==> src/rtl/fetch_unit.sv <==
// ---------------------------------------------------------------------------
// fetch_unit
// Instruction fetch stage between a synchronous instruction memory (one cycle
// read latency) and the decoder. Owns the program counter, issues one read at
// a time, captures the returned word and presents it to the decoder under a
// valid/ready handshake. Jumps and halts take effect only at an instruction
// boundary, i.e. in the cycle the decoder accepts the held instruction.
//
// Ports
//   clk, rst        clock (rising edge), asynchronous active-high reset
//   start           begin fetching from the current pc (only from IDLE)
//   halt            stop after the instruction in flight has been delivered
//   PC_address,rEn  address / read enable to the instruction memory
//   ins_mem_data    memory read data, valid the cycle after rEn
//   ins_out,pc_out  held instruction and the address it came from
//   ins_valid       ins_out/pc_out valid; accepted when ins_ready is high
//   jump_en         redirect pc to jump_addr at the accepting handshake
//   busy            high in every state other than IDLE
// ---------------------------------------------------------------------------
module fetch_unit #(
   parameter int                    ADDR_WIDTH = 8,
   parameter int                    INS_WIDTH  = 9,
   parameter logic [ADDR_WIDTH-1:0] START_ADDR = {ADDR_WIDTH{1'b0}}
) (
   input  logic                  clk,
   input  logic                  rst,
   input  logic                  start,
   input  logic                  halt,
   output logic [ADDR_WIDTH-1:0] PC_address,
   output logic                  rEn,
   input  logic [INS_WIDTH-1:0]  ins_mem_data,
   output logic [INS_WIDTH-1:0]  ins_out,
   output logic [ADDR_WIDTH-1:0] pc_out,
   output logic                  ins_valid,
   input  logic                  ins_ready,
   input  logic                  jump_en,
   input  logic [ADDR_WIDTH-1:0] jump_addr,
   output logic                  busy
);

   typedef enum logic [1:0] {
      ST_IDLE  = 2'b00,
      ST_FETCH = 2'b01,
      ST_WAIT  = 2'b10,
      ST_HOLD  = 2'b11
   } state_t;

   localparam logic [ADDR_WIDTH-1:0] PC_STEP = {{(ADDR_WIDTH-1){1'b0}}, 1'b1};

   state_t                  state_r;
   logic [ADDR_WIDTH-1:0]   pc_r;
   logic                    halt_pending_r;
   logic                    handshake_s;

   // The memory address is the pc register itself, so it is glitch-free.
   assign PC_address  = pc_r;
   assign handshake_s = ins_valid & ins_ready;

   // Fetch sequencer: state, pc, halt latch and all registered outputs.
   // rEn and busy are computed from the next state so they line up exactly
   // with the state they describe.
   always_ff @(posedge clk or posedge rst) begin
      if (rst) begin
         state_r        <= ST_IDLE;
         pc_r           <= START_ADDR;
         halt_pending_r <= 1'b0;
         ins_out        <= {INS_WIDTH{1'b0}};
         pc_out         <= {ADDR_WIDTH{1'b0}};
         ins_valid      <= 1'b0;
         rEn            <= 1'b0;
         busy           <= 1'b0;
      end else begin
         case (state_r)
            ST_IDLE: begin
               // halt is neither acted on nor remembered while idle.
               if (start) begin
                  state_r <= ST_FETCH;
                  rEn     <= 1'b1;
                  busy    <= 1'b1;
               end else begin
                  rEn     <= 1'b0;
                  busy    <= 1'b0;
               end
            end
            ST_FETCH: begin
               // Memory registers mem[pc] on this edge.
               if (halt) begin
                  halt_pending_r <= 1'b1;
               end
               state_r <= ST_WAIT;
               rEn     <= 1'b0;
            end
            ST_WAIT: begin
               if (halt) begin
                  halt_pending_r <= 1'b1;
               end
               ins_out   <= ins_mem_data;
               pc_out    <= pc_r;
               ins_valid <= 1'b1;
               pc_r      <= pc_r + PC_STEP;
               state_r   <= ST_HOLD;
            end
            ST_HOLD: begin
               if (handshake_s) begin
                  ins_valid <= 1'b0;
                  // A jump replaces the already incremented pc.
                  if (jump_en) begin
                     pc_r <= jump_addr;
                  end
                  if (halt_pending_r || halt) begin
                     state_r        <= ST_IDLE;
                     halt_pending_r <= 1'b0;
                     rEn            <= 1'b0;
                     busy           <= 1'b0;
                  end else begin
                     state_r <= ST_FETCH;
                     rEn     <= 1'b1;
                  end
               end else if (halt) begin
                  halt_pending_r <= 1'b1;
               end
            end
            default: begin
               state_r        <= ST_IDLE;
               halt_pending_r <= 1'b0;
               ins_valid      <= 1'b0;
               rEn            <= 1'b0;
               busy           <= 1'b0;
            end
         endcase
      end
   end

endmodule

==> config.mk <==
export PLATFORM = asap7
export DESIGN_NAME = fetch_unit
export DESIGN_NICKNAME = d
export VERILOG_FILES = /design/src/rtl/fetch_unit.sv
export SDC_FILE = /design/constraint.sdc
export NUM_CORES = 1
export LEC_CHECK = 0
export BUFFER_PORTS_ARGS = -buffer_cell BUFx4_ASAP7_75t_R
export CAP_MARGIN = 10
export CELL_PAD_IN_SITES_DETAIL_PLACEMENT = 0
export CELL_PAD_IN_SITES_GLOBAL_PLACEMENT = 1
export CORE_MARGIN = 1.2
export CORE_UTILIZATION = 44
export CORNER = WC
export DETAILED_ROUTE_END_ITERATION = 8
export PLACE_DENSITY = 0.88
export SLEW_MARGIN = 20
export SYNTH_ARGS = -nofsm -noshare
export SYNTH_HDL_FRONTEND = slang
export SYNTH_SLANG_ARGS = --single-unit
==> constraint.sdc <==
# times in ps, capacitances in fF
create_clock -name clk -period 915 [get_ports clk]
set_input_delay 45.75 -clock clk [delete_from_list [all_inputs] [get_ports clk]]
set_output_delay 45.75 -clock clk [all_outputs]
set_load 2 [all_outputs]
==> results of run 1 <==
==> worst min-delay path: stages <==
cell and delay, ps:
BUFx4 35, AOI21x1 17, OAI22x1 12
==> layout by cell type (no fill, tap or decap), types with 2 or more instances in the layout <==
cell         count
OAI21x1          2
OA211x2          5
OA22x2           2
OA21x2          23
BUFx4           50
TIEHIx1         31
BUFx2            6
NAND2x1          5
AO32x1           2
AND3x1           5
AO21x1           3
NOR2x1           2
OR3x1           23
AND2x2           3
OR5x1            2
DFFASRHQNx1     31
AOI21x1          2
OAI22x1          5
INVx1           37
OR4x1            3
==> power groups by stage <==
stage / Clock (mW) / Sequential, mW / Combinational (mW)
2_1_floorplan: 0 / 0.0641 / 0.0809
4_1_cts: 0.0213 / 0.0662 / 0.107
3_5_place_dp: 0 / 0.0672 / 0.107
5_1_grt: 0.0223 / 0.0672 / 0.113
6_report: 0.0209 / 0.0661 / 0.106
3_3_place_gp: 0 / 0.0669 / 0.107
==> routing by layer <==
metal / track usage / wire length (um) / up-vias
M7: 0 / 0 / -
M6: 0 / 0 / 0
M5: 0.0289 / 29 / 0
M4: 0.0241 / 42 / 34
M3: 0.107 / 207 / 115
M2: 0.146 / 190 / 977
M1: - / - / 698
==> cell families (layout without fill, tap and decap cells) <==
family	count (synthesis)	in the layout
buf+inv	52	96
compound gates	46	46
other cells	1	31
simple gates	46	46
flops	31	31
==> final cells by class <==
cell class / count / area, um2 / area share
Tap cell: 52 / 1.52 / 0.0478
Inverter: 38 / 1.68 / 0.0528
Clock buffer: 7 / 0.744 / 0.0234
Timing Repair Buffer: 51 / 5.18 / 0.163
Tie cell: 31 / 1.36 / 0.0427
Multi-Input combinational cell: 92 / 9.51 / 0.300
Sequential cell: 31 / 11.8 / 0.370
==> path summary, 6_finish.rpt <==
path / slack (ps) / from / endpoint / depth (start not counted)
min in group asynchronous: 25 / rst / PC_address[4] / 2
worst min register to register: 88 / PC_address[4] / PC_address[4] / 1
worst min-delay path: 7 / jump_addr[2] / PC_address[2] / 3
worst max register to register: 454 / state_r[1] / PC_address[0] / 4
worst max-delay path: 454 / state_r[1] / PC_address[0] / 4
max in group asynchronous: 834 / rst / ins_out[2] / 2
==> per-stage QoR <==
step                       util  cells  worst slack (ps)  power [mW]
after floorplan               -    206               542       0.145
after global placement    0.605    295               455       0.174
after detailed placement  0.605    295               451       0.174
after CTS                 0.620    302               452       0.195
after global routing      0.620    302               429       0.202
final                     0.620    302               454       0.193
==> flip-flops by register name, indices dropped and copies added, names as in the netlist <==
register,flops
ins_valid,1
halt_pending_r,1
state_r,2
busy,1
ins_out,9
rEn,1
pc_out,8
PC_address,8
==> impl_metrics.env, run 1 <==
export IMPL_slowest_stage="NAND2x1"
export IMPL_grt_pass1_wl_um=780
export IMPL_setup_tns_ps=0
export IMPL_path_buf_inv=2
export IMPL_pin_count=51
export IMPL_io_buffer_count=50
export IMPL_clock_sinks=31
export IMPL_finalNetCount=273
export IMPL_p_leak_nw=299
export IMPL_intPower_mw=0.122
export IMPL_critPathCaptureType="flip-flop"
export IMPL_clk_pin_slew_ps=44
export IMPL_synth_top_area_cell="DFFASRHQNx1"
export IMPL_drc=0
export IMPL_fin_crit_ps=461
export IMPL_initial_core_util=0.469
export IMPL_crit_required_ps=967
export IMPL_critical_path_max_stage_delay_ps=103
export IMPL_async_flop_share=1.00
export IMPL_synth_compound_area_frac=0.221
export IMPL_syn_area_per_cell_um2=0.136
export IMPL_synth_comb_area_leader="compound AO/OA/AOI/OAI gates"
export IMPL_status="finished clean"
export IMPL_synth_xor_area_share=0
export IMPL_postCtsSetupRepairBufs=0
export IMPL_cts_root_buffer="BUFx2"
export IMPL_worstSkewPairLatency_ps=74
export IMPL_die_w_um=9.79
export IMPL_routedWlPerCell_um=1.55
export IMPL_arrival_ps=513
export IMPL_rows=26
export IMPL_vias=1824
export IMPL_synth_cell_type_count=25
export IMPL_yosysMostFrequentCell="INVx1"
export IMPL_min_path_type="in -> reg"
export IMPL_grt_max_degree=32
export IMPL_cts_tree="done"
export IMPL_final_area_um2=31.7
export IMPL_track_usage=0.0621
export IMPL_vias_per_cell=6.04
export IMPL_rsz0062_at_grt="false"
export IMPL_globalplace_congestion=0.530
export IMPL_clockPowerShare=0.108
export IMPL_ys_ff_latch=31
export IMPL_tightest_slew_ps=225
export IMPL_nFillCells=296
export IMPL_syn_inst=176
export IMPL_synth_fa_ha_area_frac=0
export IMPL_cts_buffers=5
export IMPL_cap_violations=0
export IMPL_seq_area_frac_synth=0.490
export IMPL_startpoint_type="flip-flop"
export IMPL_crit_family="buffers and inverters"
export IMPL_n_antenna_cell=0
export IMPL_fin_hold_ws_ps=6.50
export IMPL_drive_above_1_share=0.376
export IMPL_dr_first_iter_drc_count=30
export IMPL_clock_skew_final_ps=6.08
export IMPL_synthTopCellsByCount="INVx1, DFFASRHQNx1, OA21x2, OR3x1, BUFx2"
export IMPL_fmax_ghz=2.17
export IMPL_drv_slew=0
export IMPL_synth_top_cell_area_share=0.490
export IMPL_powerDensity_mw_per_mm2=6090
export IMPL_synthSimpleGateAreaFrac=0.176
export IMPL_combinationalPowerShare=0.550
export IMPL_peakVddDrop_mv=1.25
export IMPL_switching_power_mw=0.0706
export IMPL_cts_resized_gates=0
export IMPL_syn_area_um2=24.0
export IMPL_overflow=0
export IMPL_cts_hold_buf=0
export IMPL_path_max_fanout=25
export IMPL_die_y_um=9.79
export IMPL_p_sw_frac=0.365
export IMPL_synth_flop_cell="DFFASRHQNx1"
export IMPL_cts_max_level=2
export IMPL_post_dp_cell_area_um2=31.0
export IMPL_crit_type="reg -> reg"
export IMPL_cp_cell_sequence="BUFx2, INVx1, NAND2x1, OA211x2"
export IMPL_wirelength_um=469
export IMPL_finalHoldViolCount=0
export IMPL_relSlewSlack=0.296
export IMPL_hpwlAfterDp_um=352
export IMPL_cts_buffer_depth=2
export IMPL_p_seq_frac=0.342
export IMPL_grt_pass1_vias=1702
export IMPL_min_period_over_period=0.504
export IMPL_die_area_um2=95.7
export IMPL_netlist_top_cells_area="DFFASRHQNx1, OA21x2, OR3x1"
export IMPL_core_area_um2=51.2
export IMPL_area_growth_pct=32.2
export IMPL_drt_pass1_iterations=4
export IMPL_postRouteAntennaNets=0
export IMPL_setup_viol=0
export IMPL_yosys_warnings=1
Power figures use the tool's default switching activity.
==> run 2: changes to the inputs <==
--- a/config.mk
+++ b/config.mk
@@ -10,10 +10,10 @@
 export CELL_PAD_IN_SITES_DETAIL_PLACEMENT = 0
 export CELL_PAD_IN_SITES_GLOBAL_PLACEMENT = 1
 export CORE_MARGIN = 1.2
-export CORE_UTILIZATION = 44
+export CORE_UTILIZATION = 37
 export CORNER = WC
 export DETAILED_ROUTE_END_ITERATION = 8
-export PLACE_DENSITY = 0.88
+export PLACE_DENSITY = 0.8
 export SLEW_MARGIN = 20
 export SYNTH_ARGS = -nofsm -noshare
 export SYNTH_HDL_FRONTEND = slang
==> constraint.sdc (replaced) <==
# times in ps, capacitances in fF
create_clock -name clk -period 420 [get_ports clk]
set_input_delay 21 -clock clk [delete_from_list [all_inputs] [get_ports clk]]
set_output_delay 21 -clock clk [all_outputs]
set_load 2 [all_outputs]
==> run 2 against run 1 <==
  * Die area increased by 14%
  * Via count increased by 6.8%
  * First-iteration DRC count increased by 10%
  * Count of clock-buffer cells in the layout increased by 1
  * Non-clock buffer count increased by 14
  * Clock power increased by 120%
  * Hold slack got worse by 2.4 ps
==> impl_metrics.env, run 2 (synthesis results as in run 1) <==
export IMPL_status="finished clean"
export IMPL_final_common_cell="BUFx4"
export IMPL_combinationalPowerShare=0.570
export IMPL_arrival_ps=450
export IMPL_cap_violations=0
export IMPL_p_leak_nw=313
export IMPL_postRouteAntennaNets=0
export IMPL_io_buffer_count=50
export IMPL_r2r_slack_ps=41
export IMPL_pin_count=51
export IMPL_dr_first_iter_drc_count=33
export IMPL_tightest_slew_ps=209
export IMPL_clock_skew_final_ps=5.97
export IMPL_cts_buffers=5
export IMPL_crit_required_ps=491
export IMPL_clockPowerShare=0.107
export IMPL_clock_sinks=31
export IMPL_drt_pass1_iterations=3
export IMPL_drc=0
export IMPL_fmax_ghz=2.64
export IMPL_cts_resized_gates=0
export IMPL_p_seq_frac=0.323
export IMPL_area_growth_pct=37.4
export IMPL_finalHoldViolCount=0
export IMPL_reg2reg_from="state_r[0]"
export IMPL_cts_max_level=2
export IMPL_crit_type="reg -> reg"
export IMPL_relSlewSlack=0.347
export IMPL_finalPower_mw=0.433
export IMPL_postCtsSetupRepairBufs=0
export IMPL_cts_tree="done"
export IMPL_globalplace_congestion=0.513
export IMPL_finalNetCount=287
export IMPL_grt_pass1_vias=1810
export IMPL_fin_hold_ws_ps=4.10
export IMPL_switching_power_mw=0.160
export IMPL_startpoint="state_r[0]"
export IMPL_path_max_fanout=11
export IMPL_setup_tns_ps=0
export IMPL_timing_final_ws_setup_ps=40.6
export IMPL_core_area_um2=62.6
export IMPL_largest_register="ins_out"
export IMPL_grt_max_degree=32
export IMPL_vias=1948
export IMPL_drive_above_1_share=0.411
export IMPL_setup_viol=0
export IMPL_cts_hold_buf=4
export IMPL_rsz0062_at_grt="false"
export IMPL_vias_per_cell=6.03
export IMPL_wirelength_um=524
export IMPL_critPathCaptureType="flip-flop"
export IMPL_rows=29
export IMPL_clk_pin_slew_ps=45
export IMPL_r2r_cells=4
export IMPL_hpwlAfterDp_um=404
export IMPL_die_w_um=10.5
export IMPL_routedWlPerCell_um=1.62
export IMPL_n_antenna_cell=0
export IMPL_min_period_over_period=0.903
export IMPL_peakVddDrop_mv=2.36
export IMPL_powerDensity_mw_per_mm2=13100
export IMPL_p_sw_frac=0.369
export IMPL_intPower_mw=0.273
export IMPL_min_path_type="in -> async"
export IMPL_cts_buffer_depth=2
export IMPL_drv_slew=0
export IMPL_initial_core_util=0.384
export IMPL_cts_root_buffer="BUFx2"
export IMPL_worstSkewPairLatency_ps=75
export IMPL_fin_crit_ps=379
export IMPL_r2r_end="PC_address[7]"
export IMPL_fin_util=0.527
export IMPL_grt_pass1_wl_um=861
export IMPL_track_usage=0.0614
export IMPL_die_area_um2=109
export IMPL_final_cell_mix="BUFx4, INVx1, DFFASRHQNx1, TIEHIx1"
export IMPL_largest_reg_flops=9
export IMPL_startpoint_type="flip-flop"
export IMPL_overflow=0
export IMPL_setup_worst_path_end="PC_address[7]"
export IMPL_die_y_um=10.5
export IMPL_place_ws_ps=45.5
[run 2: cell count changes in the layout (fill, tap and decap cells not counted), sizes merged]
cell,change
BUF,+15
[run 2: routing by layer]
metal  track usage  wire, um  up-vias
M1               -         -      727
M6               0         0        0
M2           0.135       201     1077
M7               0         0        -
M4          0.0252        43       35
M5          0.0246        26        0
M3           0.117       253      109
[run 2: how the worst min path moves through the flow]
stage | from | endpoint | slack (ps) | cells after the start
floorplan | jump_addr[2] | PC_address[2] | 29 | 2
global placement | jump_addr[2] | PC_address[2] | 69 | 3
detailed placement | jump_addr[2] | PC_address[2] | 70 | 3
CTS | jump_addr[4] | PC_address[4] | 1 | 4
global route | jump_addr[2] | PC_address[2] | 3 | 4
finish | rst | ins_out[2] | 4 | 2
[run 2: layout make-up]
type,instances,area (um2)
Fill cell,350,29.6
Sequential cell,31,11.8
Multi-Input combinational cell,92,9.51
Timing Repair Buffer,65,6.20
Tap cell,58,1.69
Inverter,38,1.68
Tie cell,31,1.36
Clock buffer,8,0.787
[run 2: critical path, stage by stage (launching register included)]
cell and delay [ps]:
DFFASRHQNx1 146, NOR2x1 77, OR5x1 83, OA21x2 30, OA22x2 39
[run 2: power groups by stage]
stage / Combinational, mW / Sequential (mW) / Clock [mW]
after floorplan: 0.176 / 0.140 / 0
after global placement: 0.246 / 0.142 / 0
after detailed placement: 0.247 / 0.142 / 0
after CTS: 0.248 / 0.140 / 0.0471
after global routing: 0.260 / 0.142 / 0.0496
final: 0.247 / 0.140 / 0.0463
[run 2: through the flow]
step           instance area [um2]  cells
2_1_floorplan                 25.3    206
5_1_grt                       33.0    323
3_3_place_gp                  31.7    309
6_report                      33.0    323
3_5_place_dp                  31.7    309
4_1_cts                       32.8    321
==> run 3: changes to the inputs <==
==> constraint.sdc (replaced) <==
# times in ps, capacitances in fF
create_clock -name clk -period 420 [get_ports clk]
set_input_delay 84 -clock clk [delete_from_list [all_inputs] [get_ports clk]]
set_output_delay 84 -clock clk [all_outputs]
set_load 5 [all_outputs]
==> run 3 against run 2 <==
  * Setup slack worse by 22 ps
  * Via count is 1.6% lower
  * Final cell count down 1.5%
  * Sequential share of layout area increased by 0.40 points
  * Routed wire length is 0.38% lower
  * Clock skew down 0.29 ps
  * Critical path type unchanged
==> impl_metrics.env, run 3 (synthesis results as in run 1) <==
export IMPL_setup_tns_ps=0
export IMPL_cts_tree="done"
export IMPL_n_antenna_cell=0
export IMPL_tightest_slew_ps=209
export IMPL_fin_hold_ws_ps=44.4
export IMPL_worstSkewPairLatency_ps=74
export IMPL_clock_sinks=31
export IMPL_arrival_ps=472
export IMPL_cts_root_buffer="BUFx2"
export IMPL_overflow=0
export IMPL_critPathCaptureType="flip-flop"
export IMPL_clock_skew_final_ps=5.68
export IMPL_grt_pass1_wl_um=861
export IMPL_fin_util=0.521
export IMPL_setup_viol=0
export IMPL_cts_buffer_depth=2
export IMPL_finalNetCount=282
export IMPL_min_path_type="in -> reg"
export IMPL_dr_first_iter_drc_count=28
export IMPL_path_max_fanout=6
export IMPL_cap_violations=0
export IMPL_min_period_over_period=0.955
export IMPL_largest_reg_flops=9
export IMPL_place_ws_ps=45.5
export IMPL_slowest_stage="DFFASRHQNx1"
export IMPL_cts_max_level=2
export IMPL_drv_slew=0
export IMPL_fin_crit_ps=401
export IMPL_status="finished clean"
export IMPL_peakVddDrop_mv=2.47
export IMPL_cp_cell_sequence="BUFx2, OR5x1, OR5x1, OA21x2, OA22x2"
export IMPL_finalPower_mw=0.471
export IMPL_timing_final_ws_setup_ps=19.0
export IMPL_regArea_um2=11.8
export IMPL_clk_pin_slew_ps=46
export IMPL_io_buffer_count=50
export IMPL_p_leak_nw=308
export IMPL_final_cell_mix="BUFx4, INVx1, DFFASRHQNx1, TIEHIx1"
export IMPL_largest_register="ins_out"
export IMPL_fmax_ghz=2.49
export IMPL_nFillCells=355
export IMPL_drc=0
export IMPL_core_area_um2=62.6
export IMPL_vias=1917
export IMPL_relSlewSlack=0.346
export IMPL_cts_buffers=5
export IMPL_multiInputGateArea_um2=9.51
export IMPL_critical_path_max_stage_delay_ps=105
export IMPL_pin_count=51
export IMPL_rsz0062_at_grt="false"
export IMPL_drt_pass1_iterations=2
export IMPL_wirelength_um=522
export IMPL_globalplace_congestion=0.513
export IMPL_vias_per_cell=6.03
export IMPL_crit_type="reg -> reg"
export IMPL_hpwlAfterDp_um=404
export IMPL_grt_pass1_vias=1790
export IMPL_area_growth_pct=35.8
export IMPL_routedWlPerCell_um=1.64
export IMPL_post_dp_cell_area_um2=31.7
export IMPL_die_area_um2=109
export IMPL_powerDensity_mw_per_mm2=14400
export IMPL_grt_max_degree=32
export IMPL_final_common_cell="BUFx4"
export IMPL_initial_core_util=0.384
export IMPL_crit_top_cell="OR5x1"
export IMPL_die_w_um=10.5
export IMPL_finalHoldViolCount=0
export IMPL_postRouteAntennaNets=0
export IMPL_startpoint_type="flip-flop"
export IMPL_drive_above_1_share=0.400
export IMPL_track_usage=0.0614
export IMPL_rows=29
export IMPL_fin_cells=318
export IMPL_cts_resized_gates=0
export IMPL_crit_required_ps=491
export IMPL_place_inst=309
export IMPL_die_y_um=10.5
export IMPL_final_area_um2=32.6
run 3: cell types whose count changed in the layout (fill, tap and decap cells not counted), sizes merged:
cell	change
BUF	-5
run 3: layout make-up:
class                      count  area share
timing repair buffer          60       0.179
tie                           31      0.0416
tap                           58      0.0519
sequential                    31       0.360
clock buffer                   8      0.0242
multi-input combinational     92       0.292
inverter                      38      0.0514
run 3: per-layer routing:
| metal | global-route usage | up-vias | wire [um] |
|---|---|---|---|
| M7 | 0 | - | 0 |
| M6 | 0 | 0 | 0 |
| M5 | 0.0246 | 0 | 27 |
| M4 | 0.0245 | 35 | 38 |
| M3 | 0.117 | 93 | 247 |
| M2 | 0.135 | 1072 | 209 |
| M1 | - | 717 | - |
run 3: timing repair:
| item | 4_1_cts | 5_1_grt |
|---|---|---|
| setup buffers | 0 | 1 |
| hold buffers | 0 | 0 |
| setup endpoints to repair | 0 | 1 |
run 3: critical path: cells and delay by family (launching register included):
kind	cells	cell delay, ps
buffers and inverters	1	39
AOI/OAI and AO/OA	2	68
and+or+nand+nor	2	184
DFF	1	105
run 3: final timing paths:
kind	slack (ps)	cells after the start	from	to
max in group asynchronous	304	2	rst	ins_valid
min in group asynchronous	68	2	rst	ins_out[2]
worst max register to register	19	5	PC_address[0]	PC_address[7]
worst max-delay path	19	5	PC_address[0]	PC_address[7]
worst min-delay path	44	3	jump_addr[2]	PC_address[2]
worst min register to register	89	1	PC_address[4]	PC_address[4]
run 3: where the power goes:
part           internal (mW)  switching [mW]
clock                 0.0237          0.0226
combinational          0.129           0.156
sequential             0.121          0.0184
